### src/rtl/uart_tx_framer_if.sv
// Parallel-side bundle of the UART transmit framer: frame request inputs and
// the serial line / busy status coming back.
interface uart_tx_framer_if #(
  parameter int DWIDTH = 8,
  parameter int PWIDTH = 6
);
  logic [PWIDTH-1:0] prescale;
  logic [DWIDTH-1:0] p_data;
  logic              data_valid;
  logic              par_en;
  logic              par_typ;
  logic              tx_out;
  logic              busy;

  modport master (
    output prescale, p_data, data_valid, par_en, par_typ,
    input  tx_out, busy
  );

  modport slave (
    input  prescale, p_data, data_valid, par_en, par_typ,
    output tx_out, busy
  );
endinterface

### src/rtl/uart_tx_framer.sv
// UART transmit framer: start bit, DWIDTH data bits LSB first, optional
// even/odd parity, one stop bit; each bit lasts max(prescale,1) clk cycles.
module uart_tx_framer #(
  parameter int DWIDTH = 8,
  parameter int PWIDTH = 6
) (
  input  logic            clk,
  input  logic            rst,
  uart_tx_framer_if.slave bus
);
  localparam int BWIDTH = $clog2(DWIDTH) + 1;

  typedef enum logic [2:0] {
    IDLE   = 3'd0,
    START  = 3'd1,
    DATA   = 3'd2,
    PARITY = 3'd3,
    STOP   = 3'd4
  } state_e;

  state_e              state_q, state_d;
  logic [PWIDTH-1:0]   presc_q, presc_d;
  logic [PWIDTH-1:0]   cnt_q, cnt_d;
  logic [PWIDTH-1:0]   last_cnt_s;
  logic [BWIDTH-1:0]   bit_q, bit_d;
  logic [DWIDTH-1:0]   data_q, data_d;
  logic                par_en_q, par_en_d;
  logic                par_bit_q, par_bit_d;
  logic                tx_q, tx_d;
  logic                busy_q, busy_d;
  logic                bit_done_s;

  function automatic logic calc_parity(input logic [DWIDTH-1:0] data, input logic odd);
    return (^data) ^ odd;
  endfunction

  // A prescale of zero behaves like one cycle per bit.
  assign last_cnt_s = (presc_q == '0) ? '0 : presc_q - PWIDTH'(1);
  assign bit_done_s = (cnt_q == last_cnt_s);

  assign bus.tx_out = tx_q;
  assign bus.busy   = busy_q;

  // State register and latched frame parameters.
  always_ff @(posedge clk or negedge rst) begin
    if (!rst) begin
      state_q   <= IDLE;
      presc_q   <= '0;
      cnt_q     <= '0;
      bit_q     <= '0;
      data_q    <= '0;
      par_en_q  <= 1'b0;
      par_bit_q <= 1'b0;
      tx_q      <= 1'b1;
      busy_q    <= 1'b0;
    end else begin
      state_q   <= state_d;
      presc_q   <= presc_d;
      cnt_q     <= cnt_d;
      bit_q     <= bit_d;
      data_q    <= data_d;
      par_en_q  <= par_en_d;
      par_bit_q <= par_bit_d;
      tx_q      <= tx_d;
      busy_q    <= busy_d;
    end
  end

  // Next-state logic; tx/busy are computed for the coming cycle so the outputs stay registered.
  always_comb begin
    state_d   = state_q;
    presc_d   = presc_q;
    cnt_d     = bit_done_s ? '0 : cnt_q + PWIDTH'(1);
    bit_d     = bit_q;
    data_d    = data_q;
    par_en_d  = par_en_q;
    par_bit_d = par_bit_q;
    tx_d      = tx_q;
    busy_d    = busy_q;
    case (state_q)
      IDLE: begin
        cnt_d  = '0;
        tx_d   = 1'b1;
        busy_d = 1'b0;
        if (bus.data_valid) begin
          state_d   = START;
          presc_d   = bus.prescale;
          data_d    = bus.p_data;
          par_en_d  = bus.par_en;
          par_bit_d = calc_parity(bus.p_data, bus.par_typ);
          tx_d      = 1'b0;
          busy_d    = 1'b1;
        end else begin
          state_d = IDLE;
        end
      end
      START: begin
        if (bit_done_s) begin
          state_d = DATA;
          bit_d   = '0;
          tx_d    = data_q[0];
        end else begin
          tx_d = 1'b0;
        end
      end
      DATA: begin
        if (bit_done_s) begin
          if (bit_q == BWIDTH'(DWIDTH - 1)) begin
            if (par_en_q) begin
              state_d = PARITY;
              tx_d    = par_bit_q;
            end else begin
              state_d = STOP;
              tx_d    = 1'b1;
            end
          end else begin
            bit_d  = bit_q + BWIDTH'(1);
            data_d = data_q >> 1;
            tx_d   = data_d[0];
          end
        end else begin
          tx_d = data_q[0];
        end
      end
      PARITY: begin
        if (bit_done_s) begin
          state_d = STOP;
          tx_d    = 1'b1;
        end else begin
          tx_d = par_bit_q;
        end
      end
      STOP: begin
        if (bit_done_s) begin
          state_d = IDLE;
          busy_d  = 1'b0;
          bit_d   = '0;
          data_d  = '0;
        end else begin
          busy_d = 1'b1;
        end
        tx_d = 1'b1;
      end
      default: begin
        state_d = IDLE;
        cnt_d   = '0;
        tx_d    = 1'b1;
        busy_d  = 1'b0;
      end
    endcase
  end
endmodule

### src/flat_wrapper.sv
// flat-port wrapper written by rule: the top's interface ports become plain ports
module uart_tx_framer_flat 
#(
  parameter int DWIDTH = 8,
  parameter int PWIDTH = 6
)
  (clk, rst, bus_prescale, bus_p_data, bus_data_valid, bus_par_en, bus_par_typ, bus_tx_out, bus_busy);
  uart_tx_framer_if #(.DWIDTH(DWIDTH), .PWIDTH(PWIDTH)) bus_i ();
  input  logic clk;
  input  logic rst;
  input wire logic [$bits(bus_i.prescale)-1:0] bus_prescale;
  input wire logic [$bits(bus_i.p_data)-1:0] bus_p_data;
  input wire logic [$bits(bus_i.data_valid)-1:0] bus_data_valid;
  input wire logic [$bits(bus_i.par_en)-1:0] bus_par_en;
  input wire logic [$bits(bus_i.par_typ)-1:0] bus_par_typ;
  output wire logic [$bits(bus_i.tx_out)-1:0] bus_tx_out;
  output wire logic [$bits(bus_i.busy)-1:0] bus_busy;
  assign bus_i.prescale = bus_prescale;
  assign bus_i.p_data = bus_p_data;
  assign bus_i.data_valid = bus_data_valid;
  assign bus_i.par_en = bus_par_en;
  assign bus_i.par_typ = bus_par_typ;
  assign bus_tx_out = bus_i.tx_out;
  assign bus_busy = bus_i.busy;
  uart_tx_framer #(.DWIDTH(DWIDTH), .PWIDTH(PWIDTH)) u_core (.clk(clk), .rst(rst), .bus(bus_i));
endmodule
### config.mk
export PLATFORM = asap7
export DESIGN_NAME = uart_tx_framer_flat
export DESIGN_NICKNAME = d
export VERILOG_FILES = /design/src/rtl/uart_tx_framer_if.sv /design/src/rtl/uart_tx_framer.sv /design/src/flat_wrapper.sv
export SDC_FILE = /design/constraint.sdc
export NUM_CORES = 1
export LEC_CHECK = 0
export ABC_AREA = 1
export BUFFER_PORTS_ARGS = -buffer_cell BUFx4_ASAP7_75t_R
export CORE_MARGIN = 1.5
export CORE_UTILIZATION = 50
export CORNER = WC
export DETAILED_ROUTE_END_ITERATION = 6
export PLACE_DENSITY = 0.79
export SKIP_LAST_GASP = 1
export SLEW_MARGIN = 20
export SYNTH_ARGS = -nofsm -noshare
export SYNTH_HDL_FRONTEND = slang
export SYNTH_SLANG_ARGS = --single-unit
### constraint.sdc
# times in ps, capacitances in fF
create_clock -name clk -period 520 [get_ports clk]
set_input_delay 52 -clock clk [delete_from_list [all_inputs] [get_ports clk]]
set_output_delay 52 -clock clk [all_outputs]
set_load 10 [all_outputs]
==> results by stage, run 1 <==
Clock tree:
- The clock reaches the later pin of the worst-skew pair after 77 ps.
- TritonCTS created 5 clock buffers.
- TritonCTS built the clock tree.
- The tree is rooted in a BUFx2_ASAP7_75t_R.
- The count of H-tree levels built during CTS is 2.
- After clock tree synthesis, the repair step resized 0 gates.
- The clock slew seen by the registers of the worst setup and hold paths is 45 ps.
- The clock tree buffer depth is 2.
- The clock net in this run drives a total of 31 sinks.

Floorplan:
- The top-level I/O count is 21.
- The effective utilization at floorplan is 0.525.
- The die width is 11.2 µm.
- The area enclosed by the die boundary is 125 µm².
- The cell row count is 29.
- The floorplan step defined a core boundary enclosing 63.4 µm².
- Measured along the y axis, the die boundary spans 11.2 µm.

Placed design:
- In this run the cell area measured after placement is 39.0 µm².
- The count of port buffers added during placement is 20.
- The routability congestion estimate is 0.517.
- The worst setup timing slack at the placement stage is 15.7 ps.
- The detailed-placement wirelength estimate is 435 µm.

Synth:
- The cell taking the most area after synthesis is DFFASRHQNx1_ASAP7_75t_R.
- The synthesized netlist cell count is 245.
- The share of flip-flops with an asynchronous set or reset after synthesis is 1.00.
- The main flop type after synthesis is DFFASRHQNx1_ASAP7_75t_R.
- The flop and latch count out of synthesis is 31.
- The area fraction of the dominant cell type after synthesis is 0.353.
- Of the synthesized area, sequential elements account for 0.353.
- The synthesis warning total is 1.
- The cell area that synthesis handed to floorplanning was 33.3 µm².
- After synthesis, the mean cell area works out to 0.136 µm².
- The netlist uses 26 different library cells.
- Ranked by total cell area, the synthesized netlist is headed by DFFASRHQNx1_ASAP7_75t_R 35%, XOR2x2_ASAP7_75t_R 8.7%, NAND2x1_ASAP7_75t_R 8.1%.

GRT:
- The number of global-route vias before repair is 2183.
- The global router's overall resource usage is 0.0573.
- The first global-routing pass estimated 931 µm of wire.
- Summed over all layers, the global routing overflow is 0.
- The pin count of the biggest net entering global routing is 32.

Drt:
- The DRC violation count after routing is 0.
- The final route contains 2238 vias.
- Summed over all layers, the routed wires come to 543 µm.
- The number of iterations in the first detailed-routing pass is 3.
- After the first detailed-routing iteration, the DRC count stood at 46.
- Using the TritonRoute via totals, the vias-per-cell ratio works out to 6.02.
- The routed wire length per instance is 1.46 µm.
- The post-route antenna net violation count is 0.

Critical path:
- In this run the critical register-to-register path is launched from u_core.presc_q[1]$_DFFE_PN0P_.
- The worst setup path is of the flip-flop to flip-flop kind.
- The largest fanout on the critical path is 8.
- The endpoint of the most critical register-to-register path is u_core.data_q[0]$_DFFE_PN0P_.
- The worst setup path is captured at a flip-flop.
- The cell class contributing the biggest share of worst-path delay is simple AND/OR/NAND/NOR gates.
- STA classifies the critical path startpoint as a flip-flop.
- The length in cells of the worst reg-to-reg path is 10.
- For the worst setup path, the data required time is 570 ps.
- For flop-to-flop paths, the worst setup slack is 21 ps.
- The largest individual stage delay along the critical path comes from the cell DFFASRHQNx1_ASAP7_75t_R.
- The sum of buffers and inverters on the critical path is 1.
- Traced cell by cell, the critical path runs through NAND2x2 > NOR2x2 > AOI21x1 > XOR2x2 > NAND2x1 > NOR2x1 > AOI21x1 > BUFx3 > OAI21x1 > NAND2x1.
- Data on the critical path arrives at its endpoint at 549 ps.
- The biggest cell delay along the critical path is 130 ps.
- The timing startpoint of the critical path is u_core.presc_q[1]$_DFFE_PN0P_.

STA:
- The number of max-slew violations in the final report is 0.
- Setup slack closes at 20.7 ps.
- The number of setup violations in the final report is 0.
- For the pin with the worst max-slew slack, the measured transition is 137 ps.
- Measured against its own limit, the worst slew margin works out to 0.570.
- Setup repair after global routing left no endpoint under its margin.
- Static timing analysis puts the maximum clock frequency at 2000 MHz.
- The final critical-path share of the clock period is 0.960.
- The worst path in the final design needs a cycle of 499 ps, including I/O delays and setup.
- Hold is met by 10.3 ps.
- The final worst clock skew is 7.41 ps.
- The count of endpoints failing hold in the final timing report is 0.
- The setup TNS is 0 ps.

Cells and area:
- The multi-input logic area is 19.5 µm².
- The area taken by flip-flops and latches is 11.8 µm².
- The area of all placed cells without fillers is 40.0 µm².
- The repair_antennas step left the layout with diodes totalling 0.
- From synthesis to final layout, the design area changed by 20.2%.
- The fraction of final layout cells with drive strength greater than 1 is 0.268.
- The count of filler cells inserted in the layout is 333.
- The net count of the finished layout is 332.

Pwr:
- Dividing total power by cell area gives a power density of 9910 nW/µm².
- The static power due to leakage is 351 nW.
- The maximum ir drop on the vdd rail is 2.45 mV.

Outcome:
- The run finished with clean final reports.

Flow run:
- The max-capacitance violation count is 0.

Min path:
- The path class of the tightest hold or removal check is input port to async pin.
[sequential cells by signal (all words and copies together), names as in the netlist]
register           flops
u_core.state_q         3
u_core.par_en_q        1
u_core.data_q          8
u_core.presc_q         6
u_core.bus.busy        1
u_core.bit_q           4
u_core.cnt_q           6
u_core.bus.tx_out      1
u_core.par_bit_q       1
[metal layers]
layer  GRT usage  up-vias  wire length, µm
M2         0.127     1247              217
M1             -      896                -
M7             0        -                0
M4        0.0203       14               35
M6             0        0                0
M3         0.115       81              274
M5        0.0153        0               15
[worst max-delay path by stage]
| stage | slack (ps) | end | depth (start not counted) |
|---|---|---|---|
| 4_1_cts | 11 | u_core.data_q[0]$_DFFE_PN0P_ | 10 |
| 2_1_floorplan | 30 | u_core.data_q[7]$_DFFE_PN0P_ | 9 |
| 3_3_place_gp | 24 | u_core.data_q[7]$_DFFE_PN0P_ | 10 |
| 3_5_place_dp | 16 | u_core.data_q[7]$_DFFE_PN0P_ | 10 |
| 6_report | 21 | u_core.data_q[0]$_DFFE_PN0P_ | 10 |
| 5_1_grt | 0.9 | u_core.data_q[0]$_DFFE_PN0P_ | 10 |
[layout by cell type, fill, tap and decap left out, drive strengths merged]
master	Yosys	layout
DFFASRHQN	31	31
XNOR2	2	2
AND2	6	6
NAND3	14	14
OA211	1	1
INV	39	39
AND3	7	7
AOI21	12	12
OAI21	18	18
BUF	3	42
AO32	7	7
AO221	1	1
NOR3	3	3
NAND2	34	34
NOR2	26	26
XOR2	18	18
OR3	4	4
OA21	1	1
AO21	17	17
TIEHI	1	31
[where the power goes]
part | leakage (nW) | internal, mW | switching [mW]
logic | 273 | 0.108 | 0.154
clock network | 12.3 | 0.0192 | 0.0187
registers | 66.4 | 0.0768 | 0.0196
total | 351 | 0.204 | 0.192
[metrics by stage]
stage / std cells / power (mW) / utilization
final: 372 / 0.397 / 0.631
after global routing: 372 / 0.414 / 0.631
after CTS: 369 / 0.396 / 0.628
after detailed placement: 360 / 0.358 / 0.614
after global placement: 360 / 0.355 / 0.614
after floorplan: 275 / 0.322 / -
[Yosys cell counts, types with 2 or more instances]
library cell,count
INVx1_ASAP7_75t_R,34
DFFASRHQNx1_ASAP7_75t_R,31
NAND2x1_ASAP7_75t_R,31
NOR2x1_ASAP7_75t_R,22
OAI21x1_ASAP7_75t_R,18
XOR2x2_ASAP7_75t_R,18
AO21x1_ASAP7_75t_R,17
NAND3x1_ASAP7_75t_R,13
AOI21x1_ASAP7_75t_R,12
AND3x1_ASAP7_75t_R,7
AO32x1_ASAP7_75t_R,7
AND2x2_ASAP7_75t_R,6
INVx2_ASAP7_75t_R,5
NOR2x2_ASAP7_75t_R,4
OR3x1_ASAP7_75t_R,4
NAND2x2_ASAP7_75t_R,3
BUFx2_ASAP7_75t_R,2
NOR3x1_ASAP7_75t_R,2
XNOR2x2_ASAP7_75t_R,2
[cells by family after synthesis]
family	count (synthesis)	share of synthesized area
AOI/OAI and AO/OA	57	0.185
xor gates and xnor gates	20	0.0963
buffers and inverters	42	0.0604
DFF	31	0.353
other	1	0.00131
and+or+nand+nor	94	0.304
[cell type report]
cell class,count,share of cell area
Tie cell,31,0.0339
Clock buffer,8,0.0197
Inverter,39,0.0444
Multi-Input combinational cell,171,0.487
Timing Repair Buffer,34,0.0790
Sequential cell,31,0.294
Tap cell,58,0.0422
[timing repair]
action                                  CTS  global route
hold buffers                              1             0
endpoints found under the setup margin    0             8
hold endpoints to repair                 30             0
setup buffers                             0             3
(Power assumes the default switching activity.)
==> inputs of run 2 (changes only) <==
--- a/config.mk
+++ b/config.mk
@@ -7,6 +7,7 @@
 export LEC_CHECK = 0
 export ABC_AREA = 1
 export BUFFER_PORTS_ARGS = -buffer_cell BUFx4_ASAP7_75t_R
+export CORE_ASPECT_RATIO = 0.5
 export CORE_MARGIN = 1.5
 export CORE_UTILIZATION = 50
 export CORNER = WC
==> run 2 against run 1 <==
Effect of this change: worst setup slack better by 3.9 ps; hold slack lost 0.80 ps; global-route usage rose by 0.054 points; first-iteration DRC count fell by 30%; flip-flop and latch count is the same; clock-buffer cell count stayed put; critical endpoint is now u_core.data_q[4]$_DFFE_PN0P_; largest cell class unchanged; highest routed layer unchanged.
==> results by stage, run 2 (synthesized netlist as in run 1, its figures left out) <==
Cells and area:
- The largest registers in the layout are u_core.data_q x8, u_core.cnt_q x6, u_core.presc_q x6.
- The fraction of final layout cells with drive strength greater than 1 is 0.263.
- Counting flops per register, the top entry is u_core.data_q.
- Once layout is complete, the utilization of the core stands at 0.639.
- The number of nets at the end of the flow is 330.
- The count of filler cells inserted in the layout is 321.
- The top cell types in the final layout, fill and taps aside, are 34 x INVx1_ASAP7_75t_R, 31 x NAND2x1_ASAP7_75t_R, 31 x DFFASRHQNx1_ASAP7_75t_R, 31 x TIEHIx1_ASAP7_75t_R, 25 x BUFx4_ASAP7_75t_R.
- The library cell used most frequently in the layout, excluding fill and tap cells, is INVx1_ASAP7_75t_R.
- In the final layout, flip-flops and latches occupy 11.8 µm².
- The multi-input logic area is 19.5 µm².
- The register with the most flip-flops in the layout has 8 of them.
- Compared with the post-synthesis result, the final layout area differs by 19.1%.
- The finished cells cover 39.7 µm².
- The repair_antennas step left the layout with diodes totalling 0.

Critical path:
- The total number of cells along the worst setup path is 10.
- In this run the worst path has a maximum fanout of 7.
- The critical path ends at u_core.data_q[4]$_DFFE_PN0P_.
- STA classifies the critical path startpoint as a flip-flop.
- The timing startpoint of the critical path is u_core.presc_q[1]$_DFFE_PN0P_.
- The number of cells on the worst reg-to-reg path is 10.
- The number of buffers and inverters on the critical path is 1.
- The worst register-to-register path has a setup slack of 25 ps.
- In this run the critical register-to-register path is captured at u_core.data_q[4]$_DFFE_PN0P_.
- The arrival time of data at the critical path endpoint is 546 ps.
- The critical path goes through NAND2x2 > NOR2x2 > AOI21x1 > XOR2x2 > NOR2x2 > NAND2x2 > OAI21x1 > BUFx3 > NAND3x1 > NAND2x1.
- The critical path class is flip-flop to flip-flop.
- The biggest cell delay along the critical path is 125 ps.
- The category of the worst setup path capture point is a flip-flop.
- The required arrival time at the worst endpoint is 570 ps.
- The cell at the slowest stage of the critical path is DFFASRHQNx1_ASAP7_75t_R.
- The launch point of the worst reg-to-reg path is u_core.presc_q[1]$_DFFE_PN0P_.
- The cell class contributing the biggest share of worst-path delay is simple AND/OR/NAND/NOR gates.

Pwr:
- The power consumption is 0.411 mW.
- The power density over the cells is 10400 nW/µm².
- For this design the total switching power over the nets is 0.194 mW.
- The maximum ir drop on the vdd rail is 3.79 mV.
- Internal power comes to 0.216 mW.
- Of the total power, the share spent switching nets is 0.473.
- Of the total power, the clock network draws 0.127.
- The combinational share of power is 0.638.
- The register share of total power is 0.235.
- Summed over all cells, the static leakage comes to 358 nW.

Drt:
- Detailed routing inserted a total of 2284 vias.
- The total wirelength of the detailed-routed design is 562 µm.
- The routed wire length per instance is 1.60 µm.
- The post-route antenna net violation count is 0.
- In the routed design, unresolved DRC markers number 0.
- The first routing iteration left 32 violations.
- The detailed-route vias per instance is 6.49.
- The number of iterations in the first detailed-routing pass is 2.

Clock tree:
- The post-cts repair resize count is 0.
- In this run the number of H-tree levels came out at 2.
- Buffers inserted during clock tree synthesis total 5.
- TritonCTS built the clock tree.
- The clock slew seen by the registers of the worst setup and hold paths is 32 ps.
- At the later pin of the worst-skew pair, clock insertion delay measures 79 ps.
- In this run the deepest clock path goes through 2 buffers.
- The clock net in this run drives a total of 31 sinks.
- In this run the clock root is driven by a BUFx4_ASAP7_75t_R.

STA:
- Setup repair after global routing left no endpoint under its margin.
- The worst slew margin relative to its limit is 0.578.
- Setup violations remaining at the end of the flow were counted as 0.
- Hold is met by 9.48 ps.
- The transition time of the tightest slew-check pin is 135 ps.
- The worst path in the final design needs a cycle of 495 ps, including I/O delays and setup.
- In the finished design, the share of the clock period the worst path needs comes to 0.953.
- The count of endpoints failing hold in the final timing report is 0.
- The highest achievable clock rate is 2020 MHz.
- The final worst clock skew is 4.39 ps.
- After layout, the worst setup slack is 24.6 ps.
- The number of max-slew violations in the final report is 0.

Floorplan:
- The die is 8.77 µm tall.
- The die is 14.5 µm wide.
- The top-level I/O count is 21.
- The cell row count is 20.
- The area enclosed by the die boundary is 128 µm².
- The initial utilization of the core area, before any placement, comes to 0.536.
- The total area inside the core boundary comes to 62.1 µm².

GRT:
- The first global-routing pass estimated 972 µm of wire.
- The number of global-route vias before repair is 2184.
- Entering global routing, the biggest net connects 32 pins.
- After global routing the overflow that remains totals 0.
- The global routing usage on M2 is 0.125.
- For this run, global-route usage on M4 was measured as 0.0198.
- Across every metal layer, demand over resource in global routing totals 0.0579.
- In this run the most used layer during global routing was M2.
- In the global route stage, M3 resource usage came out at 0.122.

Flow run:
- The max-capacitance violation count is 0.

Placed design:
- The count of port buffers added during placement is 20.
- OpenSTA, run right after detailed placement, puts the worst setup slack at -0.845 ps.
- Routability-driven placement finished with a final weighted congestion of 0.497.
- The detailed-placement wirelength estimate is 451 µm.
- In this run the cell area measured after placement is 38.3 µm².

Outcome:
- The flow ran to the end, and the final reports show no timing, DRC or antenna violations.

Min path:
- The classification of the worst-slack hold path is input port to async pin.
-- run 2: per-stage QoR --
stage | cells | setup TNS (ps)
2_1_floorplan | 275 | 0
3_5_place_dp | 342 | -0.845
6_report | 352 | 0
3_3_place_gp | 342 | 0
4_1_cts | 352 | 0
5_1_grt | 352 | 0
-- run 2: layout make-up --
cell class | count | share of cell area
clock buffers | 8 | 0.0283
tie cells | 31 | 0.0342
flip-flops and latches | 31 | 0.296
inverters | 39 | 0.0448
repair buffers | 32 | 0.0757
multi-input cells | 171 | 0.492
well taps | 40 | 0.0294
-- run 2: worst min-delay path by stage --
stage	cells past startpoint	start	slack, ps	to
after floorplan	0	rst	9	u_core.bus.tx_out$_DFF_PN1_
after global placement	1	u_core.bit_q[3]$_DFFE_PN0P_	81	u_core.bit_q[3]$_DFFE_PN0P_
after detailed placement	1	u_core.bit_q[3]$_DFFE_PN0P_	81	u_core.bit_q[3]$_DFFE_PN0P_
after CTS	2	bus_prescale[2]	11	u_core.presc_q[2]$_DFFE_PN0P_
after global routing	2	bus_prescale[2]	10	u_core.presc_q[2]$_DFFE_PN0P_
final	2	rst	9	u_core.data_q[2]$_DFFE_PN0P_
-- run 2: repair_timing --
| action | in CTS | in global routing |
|---|---|---|
| hold buffers | 1 | 0 |
| setup buffers | 1 | 0 |
| setup endpoints to repair | 5 | 0 |
| hold endpoints to repair | 30 | 0 |
-- run 2: power by group through the flow --
stage | Sequential (mW) | Clock [mW] | Combinational, mW
floorplan | 0.0959 | 0 | 0.226
global placement | 0.0975 | 0 | 0.255
detailed placement | 0.0980 | 0 | 0.259
CTS | 0.0968 | 0.0523 | 0.263
global route | 0.0982 | 0.0541 | 0.275
finish | 0.0966 | 0.0523 | 0.262
-- run 2: per-layer routing --
metal | wire (µm) | share of wire
M2 | 211 | 0.38
M3 | 288 | 0.51
M4 | 47 | 0.084
M5 | 14 | 0.025
M6 | 0 | 0
M7 | 0 | 0
==> inputs of run 3 (changes only) <==
--- a/config.mk
+++ b/config.mk
@@ -7,7 +7,7 @@
 export LEC_CHECK = 0
 export ABC_AREA = 1
 export BUFFER_PORTS_ARGS = -buffer_cell BUFx4_ASAP7_75t_R
-export CORE_ASPECT_RATIO = 0.5
+export CORE_ASPECT_RATIO = 1.4
 export CORE_MARGIN = 1.5
 export CORE_UTILIZATION = 50
 export CORNER = WC
==> run 3 against run 2 <==
Effect of this change: clock skew up 2.7 ps; critical path depth unchanged; register-to-register slack got worse by 3 ps; first-iteration DRC count up 81%; die area is 1.8% lower; largest cell class unchanged; largest power group unchanged.
==> results by stage, run 3 (synthesized netlist as in run 1, its figures left out) <==
Outcome:
- The flow ran to the end, and the final reports show no timing, DRC or antenna violations.

GRT:
- The pin count of the biggest net entering global routing is 32.
- The number of global-route vias before repair is 2231.
- The total congestion overflow is 0.
- The global-route wire length before repair is 947 µm.
- The global router's overall resource usage is 0.0572.

Critical path:
- The critical path's most frequent cell is NAND2x1_ASAP7_75t_R.
- The largest fanout on the critical path is 8.
- The worst setup path is launched from a flip-flop.
- Traced cell by cell, the critical path runs through NAND2x2 > XOR2x2 > NAND3x1 > NAND2x1 > NAND2x1 > NOR2x1 > AOI21x1 > BUFx6f > OAI21x1 > NAND2x1.
- STA puts the critical path data arrival time at 546 ps.
- The biggest cell delay along the critical path is 128 ps.
- The critical path class is flip-flop to flip-flop.
- At the worst endpoint, the required time is 568 ps.
- The category of the worst setup path capture point is a flip-flop.
- On the critical path, the stage with the largest delay is an instance of DFFASRHQNx1_ASAP7_75t_R.

Floorplan:
- Row generation in the floorplan step produced 35 rows.
- The die width is 9.90 µm.
- The top-level I/O count is 21.
- The initial utilization of the core area, before any placement, comes to 0.514.
- The die is 12.7 µm tall.
- The area enclosed by the die boundary is 125 µm².
- The area of the core region is 64.8 µm².

Drt:
- The number of iterations in the first detailed-routing pass is 2.
- The detailed-route vias per instance is 5.83.
- The total wirelength of the detailed-routed design is 560 µm.
- After detailed routing, the average wire length per cell comes to 1.46 µm.
- Once detail routing completed, the nets flagged for antenna violations numbered 0.
- The total via count in the routed design is 2234.
- The DRC violation count after routing is 0.
- The number of DRC violations after detailed-routing iteration 0 is 58.

Cells and area:
- Of the cells placed in the final design, the portion with a size suffix greater than 1 is 0.265.
- The number of nets at the end of the flow is 332.
- The number of flip-flops under the largest register name is 8.
- The commonest non-fill, non-tap cell in the layout is INVx1_ASAP7_75t_R.
- The count of filler cells inserted in the layout is 333.
- Leaving out fill and tap cells, the most frequent cells in the layout are 34 x INVx1_ASAP7_75t_R, 31 x NAND2x1_ASAP7_75t_R, 31 x DFFASRHQNx1_ASAP7_75t_R, 31 x TIEHIx1_ASAP7_75t_R, 22 x NOR2x1_ASAP7_75t_R.
- Registers take 11.8 µm².
- The register with the most flip-flops is u_core.data_q.
- The largest registers in the layout are u_core.data_q x8, u_core.cnt_q x6, u_core.presc_q x6.
- From synthesis to final layout, the design area changed by 21.1%.
- The multi-input combinational cells in the finished layout cover a total of 19.5 µm².
- For this run, the share of the core covered by cells in the final layout is 0.622.
- The count of antenna diodes in the layout is 0.

STA:
- The tightest hold margin is 9.43 ps.
- Across the routed clock network, the largest skew measured is 7.05 ps.
- The worst path meets setup with 21.8 ps of slack.
- At the pin with the least slew margin, the transition time is 131 ps.
- Dividing the final minimum period by the clock period gives 0.958.
- The number of max-slew violations in the final report was 0.
- Subtracting the final worst setup slack from the clock period gives 498 ps.
- The number of setup violations in the final report is 0.
- The worst slew margin relative to its limit is 0.591.
- The count of endpoints failing hold in the final timing report is 0.
- The highest achievable clock rate is 2010 MHz.

Clock tree:
- Once the clock tree was built, the resizer swapped 0 gates to a different size.
- The number of buffers added by the clock tree synthesis step is 5.
- The clock slew seen by the registers of the worst setup and hold paths is 46 ps.
- The later-pin clock latency in the skew report is 76 ps.
- The clock tree from TritonCTS is done.
- The clock tree buffer depth is 2.
- The count of H-tree levels built during CTS is 2.
- The clock sink count is 31.
- In this run the clock root is driven by a BUFx2_ASAP7_75t_R.

Placed design:
- Before CTS, the worst setup slack after placement is 21.7 ps.
- The HPWL after detailed placement is 452 µm.
- The routability congestion estimate is 0.526.
- The count of port buffers added during placement is 20.

Pwr:
- Of the total power, registers draw 0.241.
- Power spread over the standard cell area amounts to 9850 nW/µm².
- The design internal power is 0.204 mW.
- The share of total power dissipated in the clock network is 0.094.
- The static power due to leakage is 352 nW.
- The share of total power dissipated in combinational logic is 0.665.
- Across the VDD grid, the largest voltage drop is 2.16 mV.
- In this run the power spent charging and discharging nets is 0.193 mW.
- Of the total power, the share spent switching nets is 0.486.

Min path:
- The classification of the worst-slack hold path is input port to async pin.

Flow run:
- The max-capacitance violation count is 0.
[run 3: area by class of cell]
class | instances | share of cell area
multi-input combinational | 171 | 0.484
sequential | 31 | 0.291
timing repair buffer | 34 | 0.0784
tap | 70 | 0.0506
inverter | 39 | 0.0441
tie | 31 | 0.0336
clock buffer | 7 | 0.0184
[run 3: worst max-delay path: cells and delay by family, from the launching register on]
family / cells / cell delay [ps]
and+or+nand+nor: 6 / 197
DFF: 1 / 128
AOI/OAI and AO/OA: 2 / 45
xor gates and xnor gates: 1 / 54
buffers and inverters: 1 / 41
[run 3: final timing paths]
kind	startpoint	endpoint	slack [ps]	cells after the start
max in group asynchronous	rst	u_core.bus.tx_out$_DFF_PN1_	444	2
worst max register to register	u_core.presc_q[0]$_DFFE_PN0P_	u_core.data_q[6]$_DFFE_PN0P_	22	10
worst min-delay path	rst	u_core.bit_q[1]$_DFFE_PN0P_	9	2
worst min register to register	u_core.data_q[7]$_DFFE_PN0P_	u_core.data_q[7]$_DFFE_PN0P_	84	1
min in group clk	bus_prescale[3]	u_core.presc_q[3]$_DFFE_PN0P_	10	2
worst max-delay path	u_core.presc_q[0]$_DFFE_PN0P_	u_core.data_q[6]$_DFFE_PN0P_	22	10
[run 3: per-layer routing]
layer | track usage | part of all wire | routed length, µm | vias up
M4 | 0.0154 | 0.057 | 32 | 23
M2 | 0.107 | 0.34 | 188 | 1228
M3 | 0.132 | 0.56 | 314 | 88
M1 | - | - | - | 895
M5 | 0.0205 | 0.045 | 25 | 0
M7 | 0 | 0 | 0 | -
M6 | 0 | 0 | 0 | 0
[run 3: per-stage QoR]
| stage | std cells | cell area [µm²] | setup TNS, ps | power [mW] |
|---|---|---|---|---|
| 6_report | 383 | 40.3 | 0 | 0.397 |
| 5_1_grt | 383 | 40.3 | -0.630 | 0.415 |
| 4_1_cts | 379 | 40.1 | 0 | 0.395 |
| 3_5_place_dp | 371 | 39.2 | 0 | 0.358 |
| 3_3_place_gp | 371 | 39.2 | 0 | 0.356 |
| 2_1_floorplan | 275 | 34.6 | 0 | 0.322 |
[run 3: what timing repair did]
item / CTS / global route
hold buffers: 1 / 0
endpoints found under the hold margin: 30 / 0
setup buffers: 0 / 4
endpoints found under the setup margin: 0 / 9
[run 3: power by group through the flow]
| stage | Sequential (mW) | Clock, mW | Combinational [mW] |
|---|---|---|---|
| global route | 0.0977 | 0.0396 | 0.277 |
| global placement | 0.0982 | 0 | 0.258 |
| finish | 0.0958 | 0.0374 | 0.264 |
| CTS | 0.0968 | 0.0378 | 0.261 |
| detailed placement | 0.0982 | 0 | 0.260 |
| floorplan | 0.0959 | 0 | 0.226 |
